<file path="config.mk">
export PLATFORM = ihp-sg13g2
export DESIGN_NAME = seg_scan_driver
export DESIGN_NICKNAME = d
export VERILOG_FILES = /design/src/rtl/seg_scan_driver.sv
export SDC_FILE = /design/constraint.sdc
export NUM_CORES = 1
export LEC_CHECK = 0
export BUFFER_PORTS_ARGS = -buffer_cell sg13g2_buf_2
export CAP_MARGIN = 20
export CORE_MARGIN = 22
export CORE_UTILIZATION = 44
export CTS_CLUSTER_SIZE = 8
export DETAILED_ROUTE_END_ITERATION = 6
export HOLD_SLACK_MARGIN = 0.06
export PLACE_DENSITY = 0.75
export SLEW_MARGIN = 0
export SYNTH_ARGS = -nofsm -noshare
export SYNTH_HDL_FRONTEND = slang
export SYNTH_SLANG_ARGS = --single-unit
</file>
<file path="constraint.sdc">
create_clock -name clk -period 1.9 [get_ports clk]
set_clock_uncertainty 0.05 [all_clocks]
set_input_delay 0.285 -clock clk [delete_from_list [all_inputs] [get_ports clk]]
set_output_delay 0.285 -clock clk [all_outputs]
set_load 0.02 [all_outputs]
</file>
<file path="src/rtl/seg_scan_driver.sv">
// Multiplexed hex seven-segment scan driver: cycles through DIGITS digits,
// PRESCALE clocks each, with frame-synchronous double-buffered data updates
// and optional leading-zero suppression.
module seg_scan_driver #(
  parameter int unsigned DIGITS   = 4,
  parameter int unsigned PRESCALE = 4
) (
  input  logic                  clk,
  input  logic                  reset,
  input  logic                  load,
  input  logic [4*DIGITS-1:0]   data_in,
  input  logic                  blank_lz,
  output logic [DIGITS-1:0]     an,
  output logic [6:0]            seg,
  output logic                  pending,
  output logic                  frame_done
);

  localparam int unsigned PW = (PRESCALE > 1) ? $clog2(PRESCALE) : 1;
  localparam int unsigned IW = $clog2(DIGITS);
  localparam int unsigned DW = 4 * DIGITS;

  // Hex digit to active-high segment pattern (bit 0 = a ... bit 6 = g).
  function automatic logic [6:0] decode(input logic [3:0] v);
    logic [6:0] s;
    case (v)
      4'h0: s = 7'h3F;
      4'h1: s = 7'h06;
      4'h2: s = 7'h5B;
      4'h3: s = 7'h4F;
      4'h4: s = 7'h66;
      4'h5: s = 7'h6D;
      4'h6: s = 7'h7D;
      4'h7: s = 7'h07;
      4'h8: s = 7'h7F;
      4'h9: s = 7'h6F;
      4'hA: s = 7'h77;
      4'hB: s = 7'h7C;
      4'hC: s = 7'h39;
      4'hD: s = 7'h5E;
      4'hE: s = 7'h79;
      default: s = 7'h71;
    endcase
    return s;
  endfunction

  logic [PW-1:0]     pre_q, pre_d;
  logic [IW-1:0]     idx_q, idx_d;
  logic [DW-1:0]     shadow_q, shadow_d;
  logic [DW-1:0]     pend_data_q, pend_data_d;
  logic              pend_q, pend_d;
  logic [DIGITS-1:0] an_q, an_d;
  logic [6:0]        seg_q, seg_d;
  logic              frame_done_q, frame_done_d;

  logic              pre_wrap;
  logic              boundary;
  logic [DIGITS-1:0] lz_mask;
  logic              lz_acc;
  logic [3:0]        dig_sel;
  logic              blank_sel;

  // Scan counters and frame boundary detection.
  always_comb begin
    pre_wrap = (pre_q == PW'(PRESCALE - 1));
    boundary = pre_wrap && (idx_q == IW'(DIGITS - 1));
    pre_d    = pre_wrap ? '0 : pre_q + PW'(1);
    idx_d    = idx_q;
    if (pre_wrap) begin
      idx_d = (idx_q == IW'(DIGITS - 1)) ? '0 : idx_q + IW'(1);
    end
  end

  // Double-buffer: loads park in pend_data, shadow only moves at the boundary.
  always_comb begin
    shadow_d    = shadow_q;
    pend_data_d = pend_data_q;
    pend_d      = pend_q;
    if (load && boundary) begin
      shadow_d = data_in;
      pend_d   = 1'b0;
    end else if (load) begin
      pend_data_d = data_in;
      pend_d      = 1'b1;
    end else if (boundary && pend_q) begin
      shadow_d = pend_data_q;
      pend_d   = 1'b0;
    end
  end

  // Leading-zero mask: bit k set when digit k and all digits above are zero.
  always_comb begin
    lz_mask = '0;
    lz_acc  = 1'b1;
    for (int k = DIGITS - 1; k >= 0; k--) begin
      lz_acc     = lz_acc & (shadow_d[4*k +: 4] == 4'h0);
      lz_mask[k] = lz_acc;
    end
  end

  // Digit enable and segment pattern for the upcoming digit.
  always_comb begin
    an_d      = '0;
    dig_sel   = 4'h0;
    blank_sel = 1'b0;
    for (int k = 0; k < DIGITS; k++) begin
      if (idx_d == IW'(k)) begin
        an_d[k]   = 1'b1;
        dig_sel   = shadow_d[4*k +: 4];
        blank_sel = (k != 0) && lz_mask[k];
      end
    end
    seg_d        = (blank_lz && blank_sel) ? 7'h00 : decode(dig_sel);
    frame_done_d = boundary;
  end

  // State and output registers with synchronous reset.
  always_ff @(posedge clk) begin
    if (reset) begin
      pre_q        <= '0;
      idx_q        <= '0;
      shadow_q     <= '0;
      pend_data_q  <= '0;
      pend_q       <= 1'b0;
      an_q         <= '0;
      seg_q        <= 7'h00;
      frame_done_q <= 1'b0;
    end else begin
      pre_q        <= pre_d;
      idx_q        <= idx_d;
      shadow_q     <= shadow_d;
      pend_data_q  <= pend_data_d;
      pend_q       <= pend_d;
      an_q         <= an_d;
      seg_q        <= seg_d;
      frame_done_q <= frame_done_d;
    end
  end

  assign an         = an_q;
  assign seg        = seg_q;
  assign pending    = pend_q;
  assign frame_done = frame_done_q;

endmodule

</file>
# Word level (Yosys, flattened, before mapping)
# Memory sizes are Yosys's and may differ from the RTL's. A register that Yosys moved wholly into a read port is not among the register bits.
# Cells that the tools add are included.
totals:
  mem_count: 1
  elab_cells: 49
  output_inout_bits: 13
  input_bits: 20
  mem_bits_ro: 112
  reg_bits: 42
op_classes:
  n_bitwise: 3
  n_addsub: 2
  muxes: 18
  eq_ne: 5
  reduce_logical: 13
memory_table:
  columns: ["name", "words", "word_bits", "rd", "rd_clocked_by_memory_dff", "wr", "line_no", "rtl"]
  rows:
  - ["(no name shown)", 16, 7, 1, 1, 0, "26", "case (v)"]
op_table:
  columns: ["op", "n"]
  rows:
  - ["two-way mux 16 bit", 3]
  - ["two-way mux 4 bit", 4]
  - ["zero test 4 bit", 3]
  - ["two-way mux 1 bit", 9]
  - ["== test 2 bit, second input constant", 4]
  - ["OR reduction 2 bit", 3]
  - ["adder 2 x 1 -> 2 bit, second input constant", 2]
  - ["logical AND 1 bit", 4]
  - ["two-way mux 2 bit", 2]
  - ["bitwise AND 1 bit", 2]
  - ["== test 2 x 1 -> 1 bit, second input constant", 1]
  - ["zero test 2 bit", 1]
  - ["AND reduction 2 bit", 1]
  - ["nonzero test 2 bit", 1]
  - ["NOT 1 bit", 1]

# Logic depth before layout (Yosys ltp)
# Gate-level depths: netlist of the first run.
depth:
  depth_word: 14
  depth_mapped: 12
  depth_no_buf: 8

# Worst setup path before layout of the first run
# No wires, ideal clock.
synth_path:
  path_kind: "reg2reg"
  from: "register pend_q, in the netlist pending"
  to: "register seg_q[0], in the netlist seg[0]"
  setup_time_ps: 138
  arrival_ps: 1445
  n_path_buf: 3
  stages_incl_launch_ff: 11
  slack_ps: 266
  synth_period_minus_slack_ps: 1634
  required_ps: 1712
  path_cell_list: "dfrbpq_1 -> buf_8 -> nor2_1 -> buf_1 -> nand2_1 -> nand4_1 -> a22oi_1 -> nand4_1 -> buf_4 -> mux2_1 -> a221oi_1"
synth_via:
  elab_chain_cells: 12
  elab_cells_between_ends: 18
  classes_between: "mux: 10; bitwise: 2; reduce/logical: 6"
synth_rtl:
  columns: ["item", "line_no", "rtl"]
  rows:
  - ["start: declaration", "51", "logic pend_q, pend_d;"]
  - ["start signal: assignment", "133", "pend_q <= pend_d;"]
  - ["logical AND 1 bit *", "85", "end else if (boundary && pend_q) begin"]
  - ["two-way mux 16 bit *", "85", null]
  - ["two-way mux 16 bit *", "82", "end else if (load) begin"]
  - ["two-way mux 16 bit *", "79", "if (load && boundary) begin"]
  - ["zero test 4 bit", "96", "lz_acc = lz_acc & (shadow_d[4*k +: 4] == 4'h0);"]
  - ["bitwise AND 1 bit (2 in series)", "96", null]
  - ["two-way mux 1 bit (3 in series)", "107", "if (idx_d == IW'(k)) begin"]
  - ["logical AND 1 bit", "113", "seg_d = (blank_lz && blank_sel) ? 7'h00 : decode(dig_sel);"]
  - ["OR reduction 2 bit (no source line)", null, null]
  - ["end: declaration", "53", "logic [6:0] seg_q, seg_d;"]
# Every way passes the cells marked *; elsewhere a longest branch is shown, timed or not.
# A chain may end at the register's enable or synchronous reset.

# Worst setup path in the final report of the first run
layout_path:
  from: "register idx_q[1]"
  to: "register seg_q[4], in the netlist seg[4]"
layout_via:
  elab_chain_cells: 14
  elab_cells_between_ends: 28
  classes_between: "add/sub: 1; eq/ne: 4; mux: 12; bitwise: 2; reduce/logical: 9"
layout_rtl:
  columns: ["item", "line_no", "rtl"]
  rows:
  - ["start: declaration", "48", "logic [IW-1:0] idx_q, idx_d;"]
  - ["start signal: assignment", "130", "idx_q <= idx_d;"]
  - ["== test 2 bit", "66, 70", null]
  - ["logical AND 1 bit", "66", "boundary = pre_wrap && (idx_q == IW'(DIGITS - 1));"]
  - ["logical AND 1 bit", "85", null]
  - ["two-way mux 16 bit", "85", null]
  - ["two-way mux 16 bit", "82", null]
  - ["two-way mux 16 bit", "79", null]
  - ["zero test 4 bit", "96", null]
  - ["bitwise AND 1 bit (2 in series)", "96", null]
  - ["two-way mux 1 bit (3 in series)", "107", null]
  - ["logical AND 1 bit", "113", null]
  - ["OR reduction 2 bit (no source line)", null, null]
# Parallel ways exist; a longest one is shown, timed or not.

==> key figures, run 1 <==
Finish
  – Diode count: 0
  – Finished layout cell area: 0.00599 mm^2
  – Filler Cell Count: 655
  – Final non-filler cell total: 446
  – Share of layout cells above drive strength 1: 0.137
  – Post-synthesis to final-layout area growth: 19.3%
  – Final core area utilization: 0.531
  – Net total in the final layout: 461

Power and ir drop
  – Part of the power in the clock network: 0.214
  – Max IR drop VDD: 6.89 mV
  – Lkg Pwr: 356 nW
  – Net switching component of the power: 0.339 mW
  – Internal power contribution: 1.66 mW
  – Logic pwr share: 0.066
  – Overall power: 2.00 mW
  – Switching share of total power: 0.170
  – PwrDens: 334 mW/mm^2
  – Share of power burned in registers: 0.720

Yosys
  – Synth Register Bits: 49
  – Post-synthesis instance total: 325
  – Fraction of synthesized area in multiplexers: 0.0325
  – Post-synthesis cell type count: 28
  – Post-synth top area cell: dfrbpq_1
  – XOR/XNOR share of the synthesized area: 0.00578
  – Simple logic cell fraction of the synthesized area: 0.303
  – Number of warning messages in the yosys log: 1
  – Post-synth top area share: 0.478
  – Synth Cell Area: 0.00502 mm^2
  – Synthesized-area fraction occupied by ao, oa, aoi and oai cells: 0.125
  – Sequential area share after synthesis: 0.478
  – Avg Inst Size Synth: 15.4 um^2
  – Area contributors post-synth: dfrbpq_1 (48%), nand2_1 (8.8%), nand3_1 (5.1%), a21oi_1 (4.7%), nand4_1 (3.5%)
  – Largest family of logic cells by synthesized area: simple AND/OR/NAND/NOR gates

Worst hold path
  – Startpoint of the tightest hold check path: data_in[13]
  – Worst Hold Path EP: pend_data_q[13]$_SDFFE_PP0P_
  – Worst min path class: input port to flip-flop
  – Number of stages on the worst hold path: 3

Timing
  – Tcrit/Tclk final: 0.946
  – Number of hold violations in the final report: 0
  – Max Transition Viols Final: 0
  – Max-fanout violation count: 0
  – Final worst path period need: 1.80 ns
  – Headroom to the max-slew limit: 0.867
  – Post-layout worst setup margin: 0.102 ns
  – Highest attainable clock frequency: 0.556 GHz
  – Number of failing setup endpoints in the final timing report: 0
  – Transition time of the tightest slew-check pin: 0.333 ns

Floorplan
  – I/O Pins: 33
  – Die area: 0.0227 mm^2
  – Horizontal extent of the die: 151 um
  – Number of placement rows: 28
  – Count of inserted tapcells: 0
  – Core area: 0.0113 mm^2
  – Y dimension of the die: 151 um
  – Initial cell density of the core: 0.445

Route
  – First DRT Iteration DRCs: 154
  – Drt first pass iters: 5
  – Detail Route Antenna Nets: 0
  – Total Wirelength: 9570 um
  – Routed wire per std cell: 21.5 um
  – Vias after detailed routing: 2546
  – Post-DR vias/cell: 5.71
  – Number of design rule violations left after detail routing: 0

Global route
  – Largest net degree at the start of global routing: 9
  – Initial antenna violation count: 0
  – GR Overflow Total: 0
  – Via count of the first global-routing pass: 2542
  – Overall global routing resource usage: 0.0593
  – Global-route wire length before repair: 15100 um

Placement
  – Placed instance count: 423
  – Pre-CTS setup slack: 0.0634 ns
  – HPWL after detailed placement: 7460 um
  – Placer Congestion: 0.497
  – Total placed instance area: 0.00574 mm^2
  – PortBufs: 32

Setup path
  – CP startpoint kind: flip-flop
  – Largest fanout on the critical path: 5
  – Critical path data arrival time: 1.86 ns
  – Endpoint required time on the critical path: 1.96 ns
  – Count of cells along the worst register-to-register path: 13
  – FF-to-FF setup slack: 0.10 ns
  – Crit. End Element: flip-flop
  – Path type of the worst setup path: flip-flop to flip-flop
  – Crit Reg-Reg Endpoint: seg[4]$_SDFF_PP0_
  – Reg-to-Reg Start: idx_q[1]$_SDFF_PP0_

Run
  – Max-Cap Viols: 0

Clock network
  – Clock sink count: 49
  – Cell at the root of the clock tree: buf_4
  – Clock tree from TritonCTS: built
  – Total clock buffers created by CTS: 9
  – Clock-pin slew on the worst setup and hold paths: 0.05 ns
  – Source-to-sink clock delay at the later pin of the worst-skew pair: 0.23 ns
  – Worst-case clock buffer depth: 2
  – Number of H-tree levels: 3

Run status
  – Result of the run: complete, no violations
[power by group through the flow]
| stage | sequential [mW] | clock, mW | combinational [mW] |
|---|---|---|---|
| 6_report | 1.44 | 0.428 | 0.133 |
| 5_1_grt | 1.44 | 0.479 | 0.148 |
| 4_1_cts | 1.44 | 0.439 | 0.132 |
| 3_5_place_dp | 1.46 | 0 | 0.131 |
| 3_3_place_gp | 1.46 | 0 | 0.130 |
| 2_1_floorplan | 1.47 | 0 | 0.0690 |
[synth_stat cells (all sizes together)]
master  instances
a21o            7
a21oi          28
a221oi          7
a22oi          10
and2            7
and3            1
and4            6
buf            21
dfrbpq         49
inv             9
mux2            9
nand2          61
nand2b          8
nand3          28
nand3b          3
nand4          16
nor2           22
nor2b          10
nor3            6
o21ai           7
or2             6
or4             1
tiehi           1
xnor2           2
[kinds of logic after synthesis]
family | Yosys count
simple gates | 175
other cells | 1
flops | 49
mux | 9
xor+xnor | 2
compound gates | 59
buf+inv | 30
[layout by cell type (no fill, tap or decap), types with 2 or more instances in the layout]
master,Yosys,layout
nand2_1,61,61
tiehi,1,49
dfrbpq_1,49,46
buf_2,1,40
buf_1,13,35
nand3_1,28,28
a21oi_1,26,25
nor2_1,22,22
nand4_1,16,16
inv_1,9,16
buf_4,5,12
nor2b_1,10,10
a22oi_1,10,10
mux2_1,9,9
nand2b_1,8,8
and2_1,7,7
o21ai_1,7,7
a221oi_1,7,7
or2_1,6,6
a21o_1,7,6
nor3_1,6,6
and4_1,6,5
a21oi_2,2,3
nand3b_1,3,3
dfrbpq_2,0,3
xnor2_1,2,2
[critical path, cell delays in order (launching register included)]
cell,delay [ns]
dfrbpq_2,0.21
nand4_1,0.17
buf_4,0.13
buf_2,0.09
buf_1,0.09
nand2_1,0.04
and4_1,0.17
a21o_1,0.09
nand4_1,0.13
buf_2,0.13
buf_4,0.09
buf_1,0.10
o21ai_1,0.11
a221oi_1,0.08
[worst max-delay path by stage]
stage | start | slack, ns | to | depth (start not counted)
after floorplan | pending$_SDFFE_PP0P_ | 0.27 | seg[0]$_SDFF_PP0_ | 10
after global placement | idx_q[1]$_SDFF_PP0_ | 0.12 | seg[6]$_SDFF_PP0_ | 10
after detailed placement | load | 0.06 | seg[3]$_SDFF_PP0_ | 12
after CTS | pre_q[1]$_SDFF_PP0_ | 0.02 | seg[1]$_SDFF_PP0_ | 11
after global routing | idx_q[0]$_SDFF_PP0_ | -0.006 | seg[1]$_SDFF_PP0_ | 12
final | idx_q[1]$_SDFF_PP0_ | 0.10 | seg[4]$_SDFF_PP0_ | 13
[state kept, by name, summed over array words and instances (netlist names)]
signal	flops
pend_data_q	16
pre_q	2
idx_q	2
seg	7
shadow_q	16
frame_done	1
an	4
pending	1
[what timing repair did]
action                                  CTS  global route
hold buffers                              0             0
hold endpoints to repair                  0             0
endpoints found under the setup margin    0             7
resized for setup                         0             8
setup buffers                             0             7
[area by class of cell]
| cell class | instances | area [um^2] | share of cell area |
|---|---|---|---|
| flip-flops and latches | 49 | 2410 | 0.402 |
| multi-input cells | 245 | 2350 | 0.392 |
| repair buffers | 78 | 660 | 0.110 |
| tie cells | 49 | 356 | 0.0594 |
| clock buffers | 9 | 131 | 0.0218 |
| inverters | 9 | 49.0 | 0.00818 |
| clock inverters | 7 | 38.1 | 0.00636 |
[metal layers]
metal	track usage	vias up	routed length (um)	share of wire
Metal3	0.0945	36	4220	0.44
Metal1	-	1364	-	-
Metal4	0	0	164	0.017
Metal5	0	-	0	0
Metal2	0.149	1146	5190	0.54
[stage by stage]
step	hold slack [ns]	TNS (ns)
after floorplan	0.225	0
after global placement	0.238	0
after detailed placement	0.245	0
after CTS	0.167	0
after global routing	0.155	-0.00556
final	0.175	0
Power figures use the tool's default switching activity.
==> run 2: changes to the inputs <==
--- a/config.mk
+++ b/config.mk
@@ -7,12 +7,13 @@
 export LEC_CHECK = 0
 export BUFFER_PORTS_ARGS = -buffer_cell sg13g2_buf_2
 export CAP_MARGIN = 20
+export CELL_PAD_IN_SITES_DETAIL_PLACEMENT = 0
+export CELL_PAD_IN_SITES_GLOBAL_PLACEMENT = 2
 export CORE_MARGIN = 22
-export CORE_UTILIZATION = 44
-export CTS_CLUSTER_SIZE = 8
+export CORE_UTILIZATION = 38
 export DETAILED_ROUTE_END_ITERATION = 6
 export HOLD_SLACK_MARGIN = 0.06
-export PLACE_DENSITY = 0.75
+export PLACE_DENSITY = 0.91
 export SLEW_MARGIN = 0
 export SYNTH_ARGS = -nofsm -noshare
 export SYNTH_HDL_FRONTEND = slang
==> run 2 against run 1 <==
  * Cell count unchanged
  * Die area up 11%
  * Worst setup slack worse by 0.022 ns
  * Critical endpoint is now seg[5]$_SDFF_PP0_
  * Largest power group unchanged
==> key figures, run 2 (synthesis results as in run 1) <==
Route
  – Drt first pass iters: 4 (-1)
  – Routed wire per std cell: 23.2 um (+8.3%)
  – Total Wirelength: 10400 um (+8.3%)
  – Post-DR vias/cell: 5.75 (+0.67%)
  – Number of design rule violations left after detail routing: 0 (unchanged)
  – Wire length on Metal4: 342 um (+110%)
  – Metal2 routed wirelength after detailed routing: 5270 um (+1.7%)
  – Metal3 wire length: 4710 um (+12%)
  – First DRT Iteration DRCs: 120 (-22%)
  – Detail Route Antenna Nets: 0 (unchanged)
  – Vias after detailed routing: 2563 (+0.67%)

Timing
  – Number of failing setup endpoints in the final timing report: 0 (unchanged)
  – Tcrit/Tclk final: 0.958 (+0.0117)
  – Number of hold violations in the final report: 0 (unchanged)
  – Max-fanout violation count: 0 (unchanged)
  – Transition time of the tightest slew-check pin: 0.256 ns (-0.0769 ns)
  – Headroom to the max-slew limit: 0.898 (+0.0307)
  – TNS Setup: 0 ns (unchanged)
  – Post-layout worst setup margin: 0.0801 ns (-0.0223 ns)
  – Max Transition Viols Final: 0 (unchanged)
  – Final worst path period need: 1.82 ns (+0.0223 ns)
  – Highest attainable clock frequency: 0.549 GHz (-1.2%)

Finish
  – Filler Cell Count: 808 (+23%)
  – Net total in the final layout: 461 (unchanged)
  – Diode count: 0 (unchanged)
  – Share of layout cells above drive strength 1: 0.130 (-0.00673)
  – Post-synthesis to final-layout area growth: 19.4% (about the same)
  – Most frequent cells in the layout: nand2_1 (61), tiehi (49), dfrbpq_1 (45)
  – Most frequent standard cell in the layout excluding fill and tap cells: nand2_1

Floorplan
  – I/O Pins: 33 (unchanged)
  – Horizontal extent of the die: 159 um (+5.4%)
  – Number of placement rows: 30 (+7.1%)
  – Initial cell density of the core: 0.386 (-0.0592)
  – Core area: 0.0130 mm^2 (+15%)
  – Count of inserted tapcells: 0 (unchanged)
  – Y dimension of the die: 159 um (+5.4%)
  – Die area: 0.0253 mm^2 (+11%)

Setup path
  – Largest fanout on the critical path: 8 (+3)
  – CP startpoint kind: flip-flop
  – Path type of the worst setup path: flip-flop to flip-flop
  – Endpoint required time on the critical path: 1.97 ns (about the same)
  – Critical path data arrival time: 1.89 ns (+0.03 ns)
  – Count of cells along the worst register-to-register path: 11 (-2)
  – Crit. End Element: flip-flop
  – Reg-to-Reg Start: pre_q[1]$_SDFF_PP0_
  – FF-to-FF setup slack: 0.08 ns (-0.02 ns)
  – Crit Reg-Reg Endpoint: seg[5]$_SDFF_PP0_

Clock network
  – Number of H-tree levels: 3 (unchanged)
  – Cell at the root of the clock tree: buf_4
  – Clock tree from TritonCTS: built
  – # hold bufs at CTS: 0 (unchanged)
  – Total clock buffers created by CTS: 9 (unchanged)
  – Clock sink count: 49 (unchanged)
  – Worst-case clock buffer depth: 2 (unchanged)
  – Source-to-sink clock delay at the later pin of the worst-skew pair: 0.24 ns (about the same)
  – Clock-pin slew on the worst setup and hold paths: 0.05 ns (about the same)

Global route
  – GR Overflow Total: 0 (unchanged)
  – Largest net degree at the start of global routing: 9 (unchanged)
  – Overall global routing resource usage: 0.0569 (-0.00241)
  – Via count of the first global-routing pass: 2650 (+4.2%)
  – Initial antenna violation count: 0 (unchanged)
  – Global-route wire length before repair: 16300 um (+8.2%)

Worst hold path
  – Startpoint of the tightest hold check path: reset
  – Worst Hold Path EP: shadow_q[0]$_SDFF_PP0_
  – Number of stages on the worst hold path: 2 (-1)
  – Worst min path class: input port to flip-flop

Placement
  – HPWL after detailed placement: 8180 um (+9.6%)
  – PortBufs: 32 (unchanged)
  – Placer Congestion: 0.491 (-1.2%)
  – Pre-CTS setup slack: 0.00255 ns (-0.0609 ns)

Power and ir drop
  – Lkg Pwr: 458 nW (+29%)
  – Max IR drop VDD: 4.57 mV (-34%)
  – PwrDens: 334 mW/mm^2 (about the same)

Run
  – Max-Cap Viols: 0 (unchanged)

Run status
  – Result of the run: complete, no violations
## run 2: per-stage QoR
step / utilization / hold WS [ns] / power (mW) / area, um^2 / std cells
finish: 0.461 / 0.151 / 2.00 / 5990 / 446
global route: 0.461 / 0.116 / 2.09 / 5990 / 446
CTS: 0.454 / 0.134 / 2.02 / 5900 / 438
detailed placement: 0.439 / 0.242 / 1.59 / 5720 / 420
global placement: 0.439 / 0.238 / 1.59 / 5720 / 420
floorplan: - / 0.225 / 1.54 / 5370 / 373
## run 2: layer usage
| metal | share of wire | global-route usage | vias up |
|---|---|---|---|
| Metal2 | 0.51 | 0.141 | 1139 |
| Metal1 | - | - | 1361 |
| Metal3 | 0.45 | 0.0922 | 61 |
| Metal4 | 0.033 | 0 | 2 |
| Metal5 | 0.0033 | 0 | - |
## run 2: final cells by class
cell class                      count  area, um^2  area share
Tie cell                           49         356      0.0594
Clock inverter                      7        38.1     0.00636
Inverter                            9        49.0     0.00818
Multi-Input combinational cell    245        2350       0.392
Sequential cell                    49        2410       0.402
Clock buffer                        9         131      0.0218
Timing Repair Buffer               78         664       0.111
## run 2: worst max-delay path by stage
stage                                    to            startpoint  cells after the start  slack (ns)
after floorplan           seg[0]$_SDFF_PP0_  pending$_SDFFE_PP0P_                     10        0.27
after global placement    seg[3]$_SDFF_PP0_                  load                     12        0.02
after detailed placement  seg[3]$_SDFF_PP0_                  load                     12       0.003
after CTS                 seg[3]$_SDFF_PP0_   pre_q[1]$_SDFF_PP0_                     11        0.02
after global routing      seg[2]$_SDFF_PP0_   pre_q[0]$_SDFF_PP0_                      9       -0.04
final                     seg[5]$_SDFF_PP0_   pre_q[1]$_SDFF_PP0_                     11        0.08
## run 2: timing repair
item / CTS / global route
pin swaps: 0 / 6
resized for setup: 0 / 12
setup buffers: 2 / 8
endpoints found under the setup margin: 2 / 7
## run 2: critical path: stages (launching register included)
cell and delay (ns):
dfrbpq_2 0.24, nand4_1 0.16, buf_2 0.15, nand2_1 0.05
nand4_1 0.20, a22oi_1 0.15, nand4_1 0.19, buf_2 0.14
buf_1 0.09, and2_1 0.09, o21ai_1 0.10, a221oi_1 0.08
## run 2: where the power goes
| part | switching (mW) | total (mW) | internal (mW) |
|---|---|---|---|
| clock network | 0.241 | 0.427 | 0.186 |
| registers | 0.0147 | 1.44 | 1.43 |
| logic | 0.0832 | 0.130 | 0.0463 |
| total | 0.339 | 2.00 | 1.66 |
